--- src/rtl/alu_pkg.sv ---
// alu_pkg: shared constants for the RV32I integer ALU.
//   XLEN    - operand/result width (32 only)
//   SHAMT_W - shift amount width (log2 XLEN)
//   F3_*    - funct3 operation encodings
package alu_pkg;

    localparam int XLEN    = 32;
    localparam int SHAMT_W = 5;

    localparam logic [2:0] F3_ADD  = 3'b000;
    localparam logic [2:0] F3_SLL  = 3'b001;
    localparam logic [2:0] F3_SLT  = 3'b010;
    localparam logic [2:0] F3_SLTU = 3'b011;
    localparam logic [2:0] F3_XOR  = 3'b100;
    localparam logic [2:0] F3_SR   = 3'b101;
    localparam logic [2:0] F3_OR   = 3'b110;
    localparam logic [2:0] F3_AND  = 3'b111;

endpackage

--- src/rtl/alu_shifter.sv ---
// alu_shifter: combinational barrel shifter for SLL/SRL/SRA.
//   data   - value to shift
//   shamt  - shift amount
//   dir    - 0 = left, 1 = right
//   arith  - right shifts fill with data[MSB] when set, zero otherwise
//   result - shifted value
module alu_shifter
    import alu_pkg::*;
#(
    parameter int W       = XLEN,
    parameter int SHAMT_W = alu_pkg::SHAMT_W
) (
    input  logic [W-1:0]       data,
    input  logic [SHAMT_W-1:0] shamt,
    input  logic               dir,
    input  logic               arith,
    output logic [W-1:0]       result
);

    logic              fill;
    logic signed [W:0] ext_s;
    logic        [W:0] shr_w;
    logic      [W-1:0] shl_w;

    // One extra bit carries the fill value, so a single arithmetic shift
    // covers both SRL (fill=0) and SRA (fill=sign).
    assign fill   = arith & data[W-1];
    assign ext_s  = $signed({fill, data});
    assign shr_w  = ext_s >>> shamt;
    assign shl_w  = data << shamt;
    assign result = dir ? shr_w[W-1:0] : shl_w;

endmodule

--- src/rtl/alu_core.sv ---
// alu_core: RV32I integer ALU with a registered result (1-cycle latency).
//   clk    - rising-edge clock
//   rst_n  - asynchronous active-low reset, clears aluout
//   aluin1 - operand A (rs1)
//   aluin2 - operand B (rs2 or sign-extended immediate)
//   funct3 - operation select
//   funct7 - instruction bit 30, selects SUB / SRA
//   aluout - registered result
module alu_core
    import alu_pkg::*;
#(
    parameter int XLEN    = alu_pkg::XLEN,
    parameter int SHAMT_W = alu_pkg::SHAMT_W
) (
    input  logic            clk,
    input  logic            rst_n,
    input  logic [XLEN-1:0] aluin1,
    input  logic [XLEN-1:0] aluin2,
    input  logic [2:0]      funct3,
    input  logic            funct7,
    output logic [XLEN-1:0] aluout
);

    logic [XLEN-1:0] aluout_d, aluout_q;
    logic [XLEN-1:0] addsub;
    logic [XLEN-1:0] shift_res;
    logic            lt_s, lt_u;
    logic            shr_sel;

    assign addsub = funct7 ? (aluin1 - aluin2) : (aluin1 + aluin2);
    assign lt_s   = $signed(aluin1) < $signed(aluin2);
    assign lt_u   = aluin1 < aluin2;

    // Only the F3_SR encoding shifts right; funct7 then picks SRA over SRL.
    assign shr_sel = (funct3 == F3_SR);

    alu_shifter #(
        .W       (XLEN),
        .SHAMT_W (SHAMT_W)
    ) u_shifter (
        .data   (aluin1),
        .shamt  (aluin2[SHAMT_W-1:0]),
        .dir    (shr_sel),
        .arith  (funct7),
        .result (shift_res)
    );

    // funct7 only reaches the ADD/SUB and shift paths, so an unknown
    // funct7 cannot disturb the logical and compare results.
    always_comb begin
        aluout_d = '0;
        case (funct3)
            F3_ADD:  aluout_d = addsub;
            F3_SLL:  aluout_d = shift_res;
            F3_SLT:  aluout_d = {{(XLEN-1){1'b0}}, lt_s};
            F3_SLTU: aluout_d = {{(XLEN-1){1'b0}}, lt_u};
            F3_XOR:  aluout_d = aluin1 ^ aluin2;
            F3_SR:   aluout_d = shift_res;
            F3_OR:   aluout_d = aluin1 | aluin2;
            F3_AND:  aluout_d = aluin1 & aluin2;
            default: aluout_d = '0;
        endcase
    end

    always_ff @(posedge clk or negedge rst_n) begin
        if (!rst_n) aluout_q <= '0;
        else        aluout_q <= aluout_d;
    end

    assign aluout = aluout_q;

endmodule

--- config.mk ---
export PLATFORM = ihp-sg13g2
export DESIGN_NAME = alu_core
export DESIGN_NICKNAME = d
export VERILOG_FILES = /design/src/rtl/alu_pkg.sv /design/src/rtl/alu_shifter.sv /design/src/rtl/alu_core.sv
export SDC_FILE = /design/constraint.sdc
export NUM_CORES = 1
export LEC_CHECK = 0
export ABC_AREA = 1
export BUFFER_PORTS_ARGS = -buffer_cell sg13g2_buf_1
export CAP_MARGIN = 20
export CORE_UTILIZATION = 68
export DETAILED_ROUTE_END_ITERATION = 6
export GPL_ROUTABILITY_DRIVEN = 0
export PLACE_DENSITY = 0.95
export SYNTH_ARGS = -nofsm -noshare
export SYNTH_HDL_FRONTEND = slang
export SYNTH_SLANG_ARGS = --single-unit
--- constraint.sdc ---
create_clock -name clk -period 4.6 [get_ports clk]
set_input_delay 0.92 -clock clk [delete_from_list [all_inputs] [get_ports clk]]
set_output_delay 0.92 -clock clk [all_outputs]
set_load 0.01 [all_outputs]
==> summary.txt, run 1 <==
Worst setup path
  • Data required, critical path: 4.66 ns
  • Worst setup EP type: flip-flop
  • Startpoint types: input pin
  • Crit path max fanout: 6
  • Most common cell on crit path: nand2_1
  • Delay of the slowest critical-path stage: between 0.15 and 0.2 ns
  • Slowest CP cell: buf_1
  • WS Path Type: in -> reg
  • Worst Path Arrival: ~3.3 ns

STA
  • Final period utilization: 70.0%
  • Fin. Hold Viols: 0
  • Worst Tran Pin Value: 0.364 ns
  • Setup TNS: 0 ns
  • Final number of setup-violating endpoints: 0
  • RSZ-0062 raised after global routing: no
  • Slew Viols, Final: 0
  • Hold slack: around 1.1 ns
  • Max-fanout violation count: 0
  • Max Clock Freq: 0.310 GHz
  • Relative slew slack: 85.5%
  • Tmin final: 3.22 ns

Clocking
  • Clk slew on worst S/H paths: about 0.030 ns
  • Hold_buf cts: 0
  • Post-CTS Setup Bufs: 0
  • H-tree depth: 3
  • CTS buffer count: 9
  • Clock Tree Buf Depth: 2
  • Root Driver: buf_8
  • CTS tree: built
  • Post_cts resized: 0
  • Clk sinks: 32

Layout
  • Final antenna diode count: 0
  • Flip-flop count of the largest register after layout: 32
  • Layout Utilization: 73.6%
  • Design Area, Final: roughly 15000 µm²
  • Layout area overhead: 4.11%
  • Share of layout cells above drive strength 1: 5.24%
  • Fin nets: 1695

Synth
  • Total number of yosys warnings: 1
  • Average cell area after synthesis: 9.52 µm²
  • Yosys top cell area share: 14.8%
  • Synth area leaders: nand2_1 15%, a21oi_1 15%, dfrbpq_1 11%
  • Synth unique cells: 35
  • Flop and latch count out of synthesis: 32
  • Cell area after synthesis: 14300 µm²
  • Synth Net Count: 1571
  • Sequential area share after synthesis: between 10% and 20%
  • Largest area contributor in the netlist: nand2_1
  • Synth Instances: roughly 1.5k

Power
  • LEAKAGE: between 0.4 and 0.5 µW
  • Power Dens Cells: 80.4 nW/µm²
  • Worst VDD drop: 2780 µV
  • Tot Pwr: approximately 1200 µW

Floorplanning
  • Die Height: 180 µm
  • Die area: ~32000 µm²
  • N_taps: 0
  • I/O pin total: 102
  • Std cell rows: 37
  • Initial cell density of the core: 70.7%
  • Core ar.: between 20000 and 25000 µm²
  • Chip Width: 180 µm

Placement
  • IO buf count: 101
  • Detailed placement HPWL: 34200 µm
  • Placed inst area: about 15000 µm²

Detailed routing
  • Via-per-instance ratio: 6.80
  • Routed Antenna Nets: 0
  • Routed WL per cell: 24.8 µm
  • 1st-iter DRT viols: 1200
  • Number of detailed-route iterations in the first pass: 5
  • DR vias: 11.0k
  • Routed wire length: 40200 µm
  • DR DRC count: 0

GRT
  • Remaining Overflow, GRT: 0
  • Initial antenna violation count: 0
  • First-pass GRT wire length: 62500 µm
  • All-layer global routing usage: 16.5%
  • Largest net degree at the start of global routing: 9
  • Vias in the first global route: 9943

Run
  • Max_cap viols: 0

Run status
  • Status: finished, final reports clean

Hold path
  • Hold Path Class: in -> async
-- routing by layer --
layer   up-vias  global-route usage (%)  routed length [µm]
Metal5        -                   0.100                 407
Metal4       57                    3.54                6370
Metal3     1138                    25.2               17200
Metal2     4682                    38.8               16200
Metal1     5161                       -                   -
-- metrics by stage --
step / worst slack [ns] / std cells
floorplan: 1.86 / 1501
global placement: 1.45 / 1614
detailed placement: 1.27 / 1614
CTS: 1.46 / 1623
global route: 1.14 / 1623
finish: 1.38 / 1623
-- synthesized netlist by cell type --
| master | number |
|---|---|
| mux2_1 | 28 |
| nand2b_2 | 1 |
| a21oi_2 | 4 |
| a221oi_1 | 13 |
| nor2b_1 | 11 |
| xor2_1 | 2 |
| nand2_2 | 53 |
| a22oi_1 | 28 |
| mux2_2 | 1 |
| nand3b_1 | 8 |
| nand3_1 | 74 |
| nand2b_1 | 38 |
| xnor2_1 | 4 |
| a21o_1 | 9 |
| nor2_1 | 169 |
| inv_1 | 201 |
| buf_16 | 2 |
| and2_1 | 5 |
| nor2_2 | 8 |
| nand2_1 | 292 |
| o21ai_1 | 145 |
| buf_8 | 21 |
| nor4_1 | 1 |
| nor3_1 | 7 |
| buf_2 | 2 |
| buf_1 | 73 |
| a21oi_1 | 229 |
| nand4_1 | 22 |
| inv_2 | 3 |
| buf_4 | 3 |
| and3_1 | 6 |
| inv_4 | 4 |
| dfrbpq_1 | 32 |
| nor3_2 | 1 |
| inv_8 | 1 |
-- cell usage in the layout (no fill, tap or decap), types with 5 or more instances in the layout --
cell type  instances
a21o_1             9
a21oi_1          229
a221oi_1          13
a22oi_1           28
and2_1             5
and3_1             6
buf_1            214
buf_8              9
dfrbpq_1          32
inv_1            201
mux2_1            28
nand2_1          292
nand2_2           53
nand2b_1          38
nand3_1           74
nand3b_1           8
nand4_1           22
nor2_1           169
nor2_2             8
nor2b_1           11
nor3_1             7
o21ai_1          145
-- kinds of logic after synthesis --
| family | count (synthesis) | synth area share, % |
|---|---|---|
| AO/OA/AOI/OAI | 428 | 28.4 |
| XOR/XNOR | 6 | 0.609 |
| buffers and inverters | 310 | 16.5 |
| flip-flops | 32 | 11.0 |
| multiplexers | 29 | 3.70 |
| AND/OR/NAND/NOR | 696 | 39.8 |
-- critical path: cells and delay by family --
kind	cells	cell delay, ns
buffers and inverters	2	0.27
and+or+nand+nor	31	1.90
AOI/OAI and AO/OA	2	0.20
-- worst max-delay path by stage --
| stage | from | to |
|---|---|---|
| after detailed placement | aluin2[3] | aluout[28] |
| after global placement | aluin2[0] | aluout[30] |
| after CTS | aluin2[3] | aluout[28] |
| after global routing | aluin2[0] | aluout[28] |
| after floorplan | aluin1[2] | aluout[31] |
| final | aluin2[0] | aluout[28] |
-- cell type report --
class | count | area [µm²]
Clock buffer | 9 | 212
Timing Repair Buffer | 214 | 1550
Sequential cell | 32 | 1570
Inverter | 209 | 1180
Multi-Input combinational cell | 1159 | 10400
Fill cell | 941 | 5330
-- where the power goes --
| group | internal, µW | switching (µW) | total [µW] |
|---|---|---|---|
| registers | 417 | 4.57 | 422 |
| clock network | 143 | 81.4 | 225 |
| logic | 177 | 373 | 550 |
| total | 737 | 459 | 1200 |
Power figures use the tool's default switching activity.
==> inputs of run 2 (changes only) <==
Settings changed: ABC_AREA 1 to 0, CORE_UTILIZATION 68 to 64, PLACE_DENSITY 0.95 to 0.94.
Clock period 4.6 ns to 3.2 ns, I/O delays scaled along.
==> run 2 against run 1 <==
Compared with the run above: die area increased by 9.4%; worst hold slack got worse by 0.27 ns; core utilization decreased by 5.2 points; wire length increased by 8.7%; power increased by 57%; cell count decreased by 8.3%; critical endpoint is now aluout[19]; largest power group unchanged.
==> summary.txt, run 2 <==
Run status
  • Status: finished, final reports clean (unchanged)

Synth
  • Synth cell count leaders: 236 x nor2_1, 158 x o21ai_1, 137 x nand2_1, 126 x a21oi_1, 108 x mux2_1 (was 292 x nand2_1, 229 x a21oi_1, 201 x inv_1, 169 x nor2_1, 145 x o21ai_1)
  • Synth Net Count: 1450 (was 1571)
  • Total number of yosys warnings: 1 (unchanged)
  • Synth area leaders: mux2_1 13%, nor2_1 11%, dfrbpq_1 10% (was nand2_1 15%, a21oi_1 15%, dfrbpq_1 11%)
  • Synth unique cells: 35 (unchanged)
  • Count leader, synth: nor2_1 (was nand2_1)
  • Synth Instances: 1380 (was 1501)
  • Flop and latch count out of synthesis: 32 (unchanged)
  • Largest area contributor in the netlist: mux2_1 (was nand2_1)
  • Cell area after synthesis: 15000 µm² (was 14300 µm²)
  • Ys flop type: dfrbpq_1 (unchanged)
  • Yosys top cell area share: 13.0% (was 14.8%)
  • Average cell area after synthesis: 10.9 µm² (was 9.52 µm²)
  • Sequential area share after synthesis: 10.4% (was 11.0%)

Detailed routing
  • DR DRC count: 0 (unchanged)
  • Metal2 wire length: 17600 µm (was 16200 µm)
  • Routed wl Metal3: 18500 µm (was 17200 µm)
  • DR vias: 11.3k (was 11.0k)
  • Number of detailed-route iterations in the first pass: 5 (unchanged)
  • Via-per-instance ratio: 7.57 (was 6.80)
  • Routed Antenna Nets: 0 (unchanged)
  • Detail Route Metal4 WL: 6940 µm (was 6370 µm)
  • 1st-iter DRT viols: 1631 (was 1200)
  • Routed wire length: 43700 µm (was 40200 µm)
  • Routed WL per cell: 29.3 µm (was 24.8 µm)

Layout
  • Final antenna diode count: 0 (unchanged)
  • Most frequent cells in the layout: 236 x nor2_1, 232 x buf_1, 158 x o21ai_1 (was 292 x nand2_1, 229 x a21oi_1, 214 x buf_1)
  • Commonest non-fill, non-tap cell in the layout: nor2_1 (was nand2_1)
  • Multi-input logic area: 12000 µm² (was 10400 µm²)
  • Fill count: 1233 (was 941)
  • Seq. cell area: 1570 µm² (unchanged)
  • Share of layout cells above drive strength 1: 1.21% (was 5.24%)
  • Fin nets: 1561 (was 1695)
  • Design Area, Final: 15800 µm² (was 14900 µm²)
  • Layout Utilization: 68.4% (was 73.6%)
  • Flip-flop count of the largest register after layout: 32 (unchanged)
  • Layout area overhead: 5.07% (was 4.11%)

Power
  • Power Dens Cells: 119 nW/µm² (was 80.4 nW/µm²)
  • LEAKAGE: 0.531 µW (was 0.425 µW)
  • Worst VDD drop: 4550 µV (was 2780 µV)
  • Tot Pwr: 1880 µW (was 1200 µW)

Clocking
  • Post_cts resized: 0 (unchanged)
  • Clk slew on worst S/H paths: 0.03 ns (about the same)
  • Hold_buf cts: 0 (unchanged)
  • Clock Tree Buf Depth: 2 (unchanged)
  • H-tree depth: 3 (unchanged)
  • Post-CTS Setup Bufs: 0 (unchanged)
  • Clk sinks: 32 (unchanged)
  • CTS buffer count: 9 (unchanged)
  • CTS tree: built (unchanged)
  • Root Driver: buf_8 (unchanged)

STA
  • Slew Viols, Final: 0 (unchanged)
  • Final number of setup-violating endpoints: 0 (unchanged)
  • Max-fanout violation count: 0 (unchanged)
  • RSZ-0062 raised after global routing: no (unchanged)
  • Tmin final: 2.87 ns
  • Fin. Hold Viols: 0 (unchanged)
  • Max Clock Freq: 0.348 GHz
  • Worst setup slack after layout: 0.329 ns (was 1.38 ns)
  • Relative slew slack: 79.1% (was 85.5%)
  • Worst Tran Pin Value: 0.525 ns (was 0.364 ns)
  • Setup TNS: 0 ns (unchanged)
  • Final period utilization: 89.7%

Worst setup path
  • Startpoint types: input pin (unchanged)
  • Data required, critical path: 3.25 ns (was 4.66 ns)
  • Worst setup EP type: flip-flop (unchanged)
  • Cells along the critical path: buf_1 > buf_1 > xor2_1 > nor3_1 > nand2_1 > nor4_1 > nor4_1 > a21oi_1 > a21oi_1 > o21ai_1 > a21o_1 > a22oi_1 > nand3_1 > nand3_1
  • Worst Path Arrival: 2.93 ns (was 3.28 ns)
  • Worst setup endpoint: aluout[19] (was aluout[28])
  • WS Path Type: in -> reg (unchanged)
  • Delay of the slowest critical-path stage: 0.40 ns (was 0.17 ns)
  • Slowest CP cell: nor4_1 (was buf_1)
  • Crit path max fanout: 7 (was 6)
  • Crit. Startpoint: aluin1[10] (was aluin2[0])

Placement
  • Placed inst area: 15600 µm² (was 14700 µm²)
  • Detailed placement HPWL: 36800 µm (was 34200 µm)
  • IO buf count: 101 (unchanged)
  • Pre-CTS setup slack: 0.277 ns (was 1.27 ns)

Floorplanning
  • I/O pin total: 102 (unchanged)
  • N_taps: 0 (unchanged)
  • Core ar.: 23100 µm² (was 20200 µm²)
  • Initial cell density of the core: 65.1% (was 70.7%)
  • Die Height: 188 µm (was 180 µm)
  • Die area: 35400 µm² (was 32400 µm²)
  • Chip Width: 188 µm (was 180 µm)
  • Std cell rows: 40 (was 37)

Hold path
  • Hold Path Class: in -> reg (was in -> async)

Run
  • Max_cap viols: 0 (unchanged)

GRT
  • First-pass GRT wire length: 67000 µm (was 62500 µm)
  • Largest net degree at the start of global routing: 9 (unchanged)
  • Initial antenna violation count: 0 (unchanged)
  • Remaining Overflow, GRT: 0 (unchanged)
  • All-layer global routing usage: 16.0% (was 16.5%)
  • Vias in the first global route: 10.0k (was 9943)
## run 2: logic make-up after synthesis
family,after synthesis,synth area share (%)
compound gates,396,26.9
xor+xnor,49,4.73
buf+inv,193,9.90
flops,32,10.4
mux,119,15.8
simple gates,591,32.2
## run 2: cell type report
type | count | area share, %
clock buffer | 9 | 1.34
inverter | 57 | 2.01
multi-input combinational | 1155 | 75.8
timing repair buffer | 236 | 10.9
sequential | 32 | 9.93
## run 2: metrics by stage
stage	hold WS, ns	cells
finish	0.780	1489
global route	0.787	1489
CTS	0.766	1489
detailed placement	0.872	1480
global placement	0.873	1480
floorplan	0.737	1380
## run 2: worst min path at each step
stage | end | from | depth (start not counted)
2_1_floorplan | aluout[0] | rst_n | 0
3_3_place_gp | aluout[21] | aluout[21] | 1
3_5_place_dp | aluout[23] | aluout[23] | 1
4_1_cts | aluout[18] | funct3[1] | 2
5_1_grt | aluout[18] | funct3[1] | 2
6_report | aluout[18] | funct3[1] | 2
## run 2: layer usage
layer   vias to the layer above  GRT usage [%]  part of all wire, %
Metal1                     5068              -                    -
Metal2                     4968           39.3                   40
Metal3                     1170           24.2                   42
Metal4                       59           2.53                   16
Metal5                        -         0.0981                  1.3
## run 2: report_power, final
group          internal [µW]  switching (µW)  total [µW]
Combinational            358             591         950
Clock                    206             118         323
Sequential               604            6.78         610
## run 2: critical path: cells and delay by family
| kind | cells | cell delay [ns] |
|---|---|---|
| AOI/OAI and AO/OA | 5 | 0.85 |
| xor gates and xnor gates | 1 | 0.17 |
| buffers and inverters | 2 | 0.36 |
| and+or+nand+nor | 6 | 0.89 |
==> inputs of run 3 (changes only) <==
Settings changed: CORE_UTILIZATION 64 to 60, PLACE_DENSITY 0.94 to 0.89.
==> run 3 against run 2 <==
Compared with the run above: via count fell by 1.9%; worst hold slack worse by 0.031 ns; power increased by 0.16%; worst setup slack worse by 0.017 ns; die area is 5.4% higher; global-route usage down 0.79 points; count of clock-buffer cells in the layout unchanged; first-iteration DRC count down 5.8%; maximum frequency down 0.60%; combinational power barely moved; critical endpoint unchanged; largest power group unchanged.
==> summary.txt, run 3 (synthesis results as in run 2) <==
Clocking
  • Root Driver: buf_8 (unchanged)
  • CTS buffer count: 9 (unchanged)
  • Clock Tree Buf Depth: 2 (unchanged)
  • Post-CTS Setup Bufs: 0 (unchanged)
  • H-tree depth: 3 (unchanged)
  • Clk slew on worst S/H paths: 0.03 ns (about the same)
  • Hold_buf cts: 0 (unchanged)
  • CTS tree: built (unchanged)
  • Clk sinks: 32 (unchanged)
  • Post_cts resized: 0 (unchanged)

GRT
  • All-layer global routing usage: 15.2% (was 16.0%)
  • First-pass GRT wire length: 66600 µm (was 67000 µm)
  • Largest net degree at the start of global routing: 9 (unchanged)
  • Remaining Overflow, GRT: 0 (unchanged)
  • Initial antenna violation count: 0 (unchanged)
  • Vias in the first global route: 10.1k (was 10.0k)

Detailed routing
  • DR DRC count: 0 (unchanged)
  • 1st-iter DRT viols: 1537 (was 1631)
  • Routed Antenna Nets: 0 (unchanged)
  • Number of detailed-route iterations in the first pass: 5 (unchanged)
  • DR vias: 11.1k (was 11.3k)
  • Routed WL per cell: 29.2 µm (was 29.3 µm)
  • Via-per-instance ratio: 7.39 (was 7.57)
  • Routed wire length: 43600 µm (was 43700 µm)

Layout
  • Commonest non-fill, non-tap cell in the layout: buf_1 (was nor2_1)
  • Share of layout cells above drive strength 1: 1.14% (was 1.21%)
  • Most frequent cells in the layout: 239 x buf_1, 236 x nor2_1, 158 x o21ai_1 (was 236 x nor2_1, 232 x buf_1, 158 x o21ai_1)
  • Design Area, Final: 15800 µm² (about the same)
  • Layout area overhead: 5.35% (was 5.07%)
  • Final antenna diode count: 0 (unchanged)
  • Flip-flop count of the largest register after layout: 32 (unchanged)
  • Fin nets: 1567 (was 1561)

Worst setup path
  • Crit path max fanout: 7 (unchanged)
  • Worst Path Arrival: 2.94 ns (was 2.93 ns)
  • WS Path Type: in -> reg (unchanged)
  • Startpoint types: input pin (unchanged)
  • Worst setup EP type: flip-flop (unchanged)
  • Data required, critical path: 3.25 ns (about the same)

Floorplanning
  • Die area: 37400 µm² (was 35400 µm²)
  • Initial cell density of the core: 61.4% (was 65.1%)
  • Core ar.: 24500 µm² (was 23100 µm²)
  • N_taps: 0 (unchanged)
  • I/O pin total: 102 (unchanged)
  • Die Height: 193 µm (was 188 µm)
  • Chip Width: 193 µm (was 188 µm)
  • Std cell rows: 41 (was 40)

Power
  • Seq pwr share: 32.4% (about the same)
  • Clk pwr share: 17.4% (was 17.2%)
  • Power Dens Cells: 119 nW/µm² (about the same)
  • LEAKAGE: 0.614 µW (was 0.531 µW)
  • Combinational share of power: 50.2% (was 50.4%)
  • Tot Pwr: 1890 µW (was 1880 µW)
  • Switching pwr: 717 µW (was 715 µW)
  • Int Power: 1170 µW (about the same)
  • Sw Share: 38.0% (about the same)
  • Worst VDD drop: 1910 µV (was 4550 µV)

STA
  • Final number of setup-violating endpoints: 0 (unchanged)
  • Final period utilization: 90.3% (was 89.7%)
  • RSZ-0062 raised after global routing: no (unchanged)
  • Tmin final: 2.89 ns (was 2.87 ns)
  • Max-fanout violation count: 0 (unchanged)
  • Worst Tran Pin Value: 0.537 ns (was 0.525 ns)
  • Setup TNS: 0 ns (unchanged)
  • Relative slew slack: 78.6% (was 79.1%)
  • Fin. Hold Viols: 0 (unchanged)
  • Hold slack: 0.749 ns (was 0.780 ns)
  • Max Clock Freq: 0.346 GHz (was 0.348 GHz)
  • Slew Viols, Final: 0 (unchanged)

Placement
  • Detailed placement HPWL: 36700 µm (was 36800 µm)
  • Placed inst area: 15600 µm² (about the same)
  • IO buf count: 101 (unchanged)

Run status
  • Status: finished, final reports clean (unchanged)

Hold path
  • Hold Path Class: in -> reg (unchanged)

Run
  • Max_cap viols: 0 (unchanged)
## run 3: cell count changes in the layout (fill, tap and decap cells not counted), sizes merged
cell and delta:
buf +6
## run 3: final cells by class
type | count | area [µm²]
clock buffer | 9 | 212
sequential | 32 | 1570
timing repair buffer | 242 | 1760
multi-input combinational | 1155 | 12000
fill | 1342 | 8640
inverter | 57 | 318
## run 3: routing by layer
layer	global-route usage (%)	vias to the layer above	routed length (µm)
Metal2	35.9	4955	18000
Metal5	0	-	393
Metal1	-	5082	-
Metal4	2.06	53	5810
Metal3	24.3	964	19400
## run 3: through the flow
| stage | util [%] | setup slack (ns) | cells |
|---|---|---|---|
| 4_1_cts | 64.7 | 0.464 | 1495 |
| 3_3_place_gp | 63.8 | 0.349 | 1486 |
| 5_1_grt | 64.7 | 0.256 | 1495 |
| 3_5_place_dp | 63.8 | 0.319 | 1486 |
| 2_1_floorplan | - | 0.805 | 1380 |
| 6_report | 64.7 | 0.311 | 1495 |
## run 3: path summary, 6_finish.rpt
check                           from    endpoint  slack (ns)  cells past startpoint
setup / recovery           aluin1[9]  aluout[19]        0.31                     14
hold / removal             funct3[1]  aluout[18]        0.75                      2
min in group asynchronous      rst_n   aluout[2]        0.76                      1
max in group asynchronous      rst_n  aluout[30]        1.94                      3
## run 3: worst max-delay path, cell delays in order
cell     delay, ns
buf_1         0.09
buf_1         0.23
xor2_1        0.21
nor3_1        0.10
nand2_1       0.10
nor4_1        0.08
nor4_1        0.46
a21oi_1       0.30
a21oi_1       0.19
o21ai_1       0.10
a21o_1        0.13
a22oi_1       0.12
nand3_1       0.11
nand3_1       0.07
## run 3: power by group through the flow
stage	logic [µW]	clock network, µW	registers, µW
finish	947	328	611
CTS	912	329	612
floorplan	650	0	627
global placement	884	0	614
detailed placement	907	0	616
global route	1020	345	614
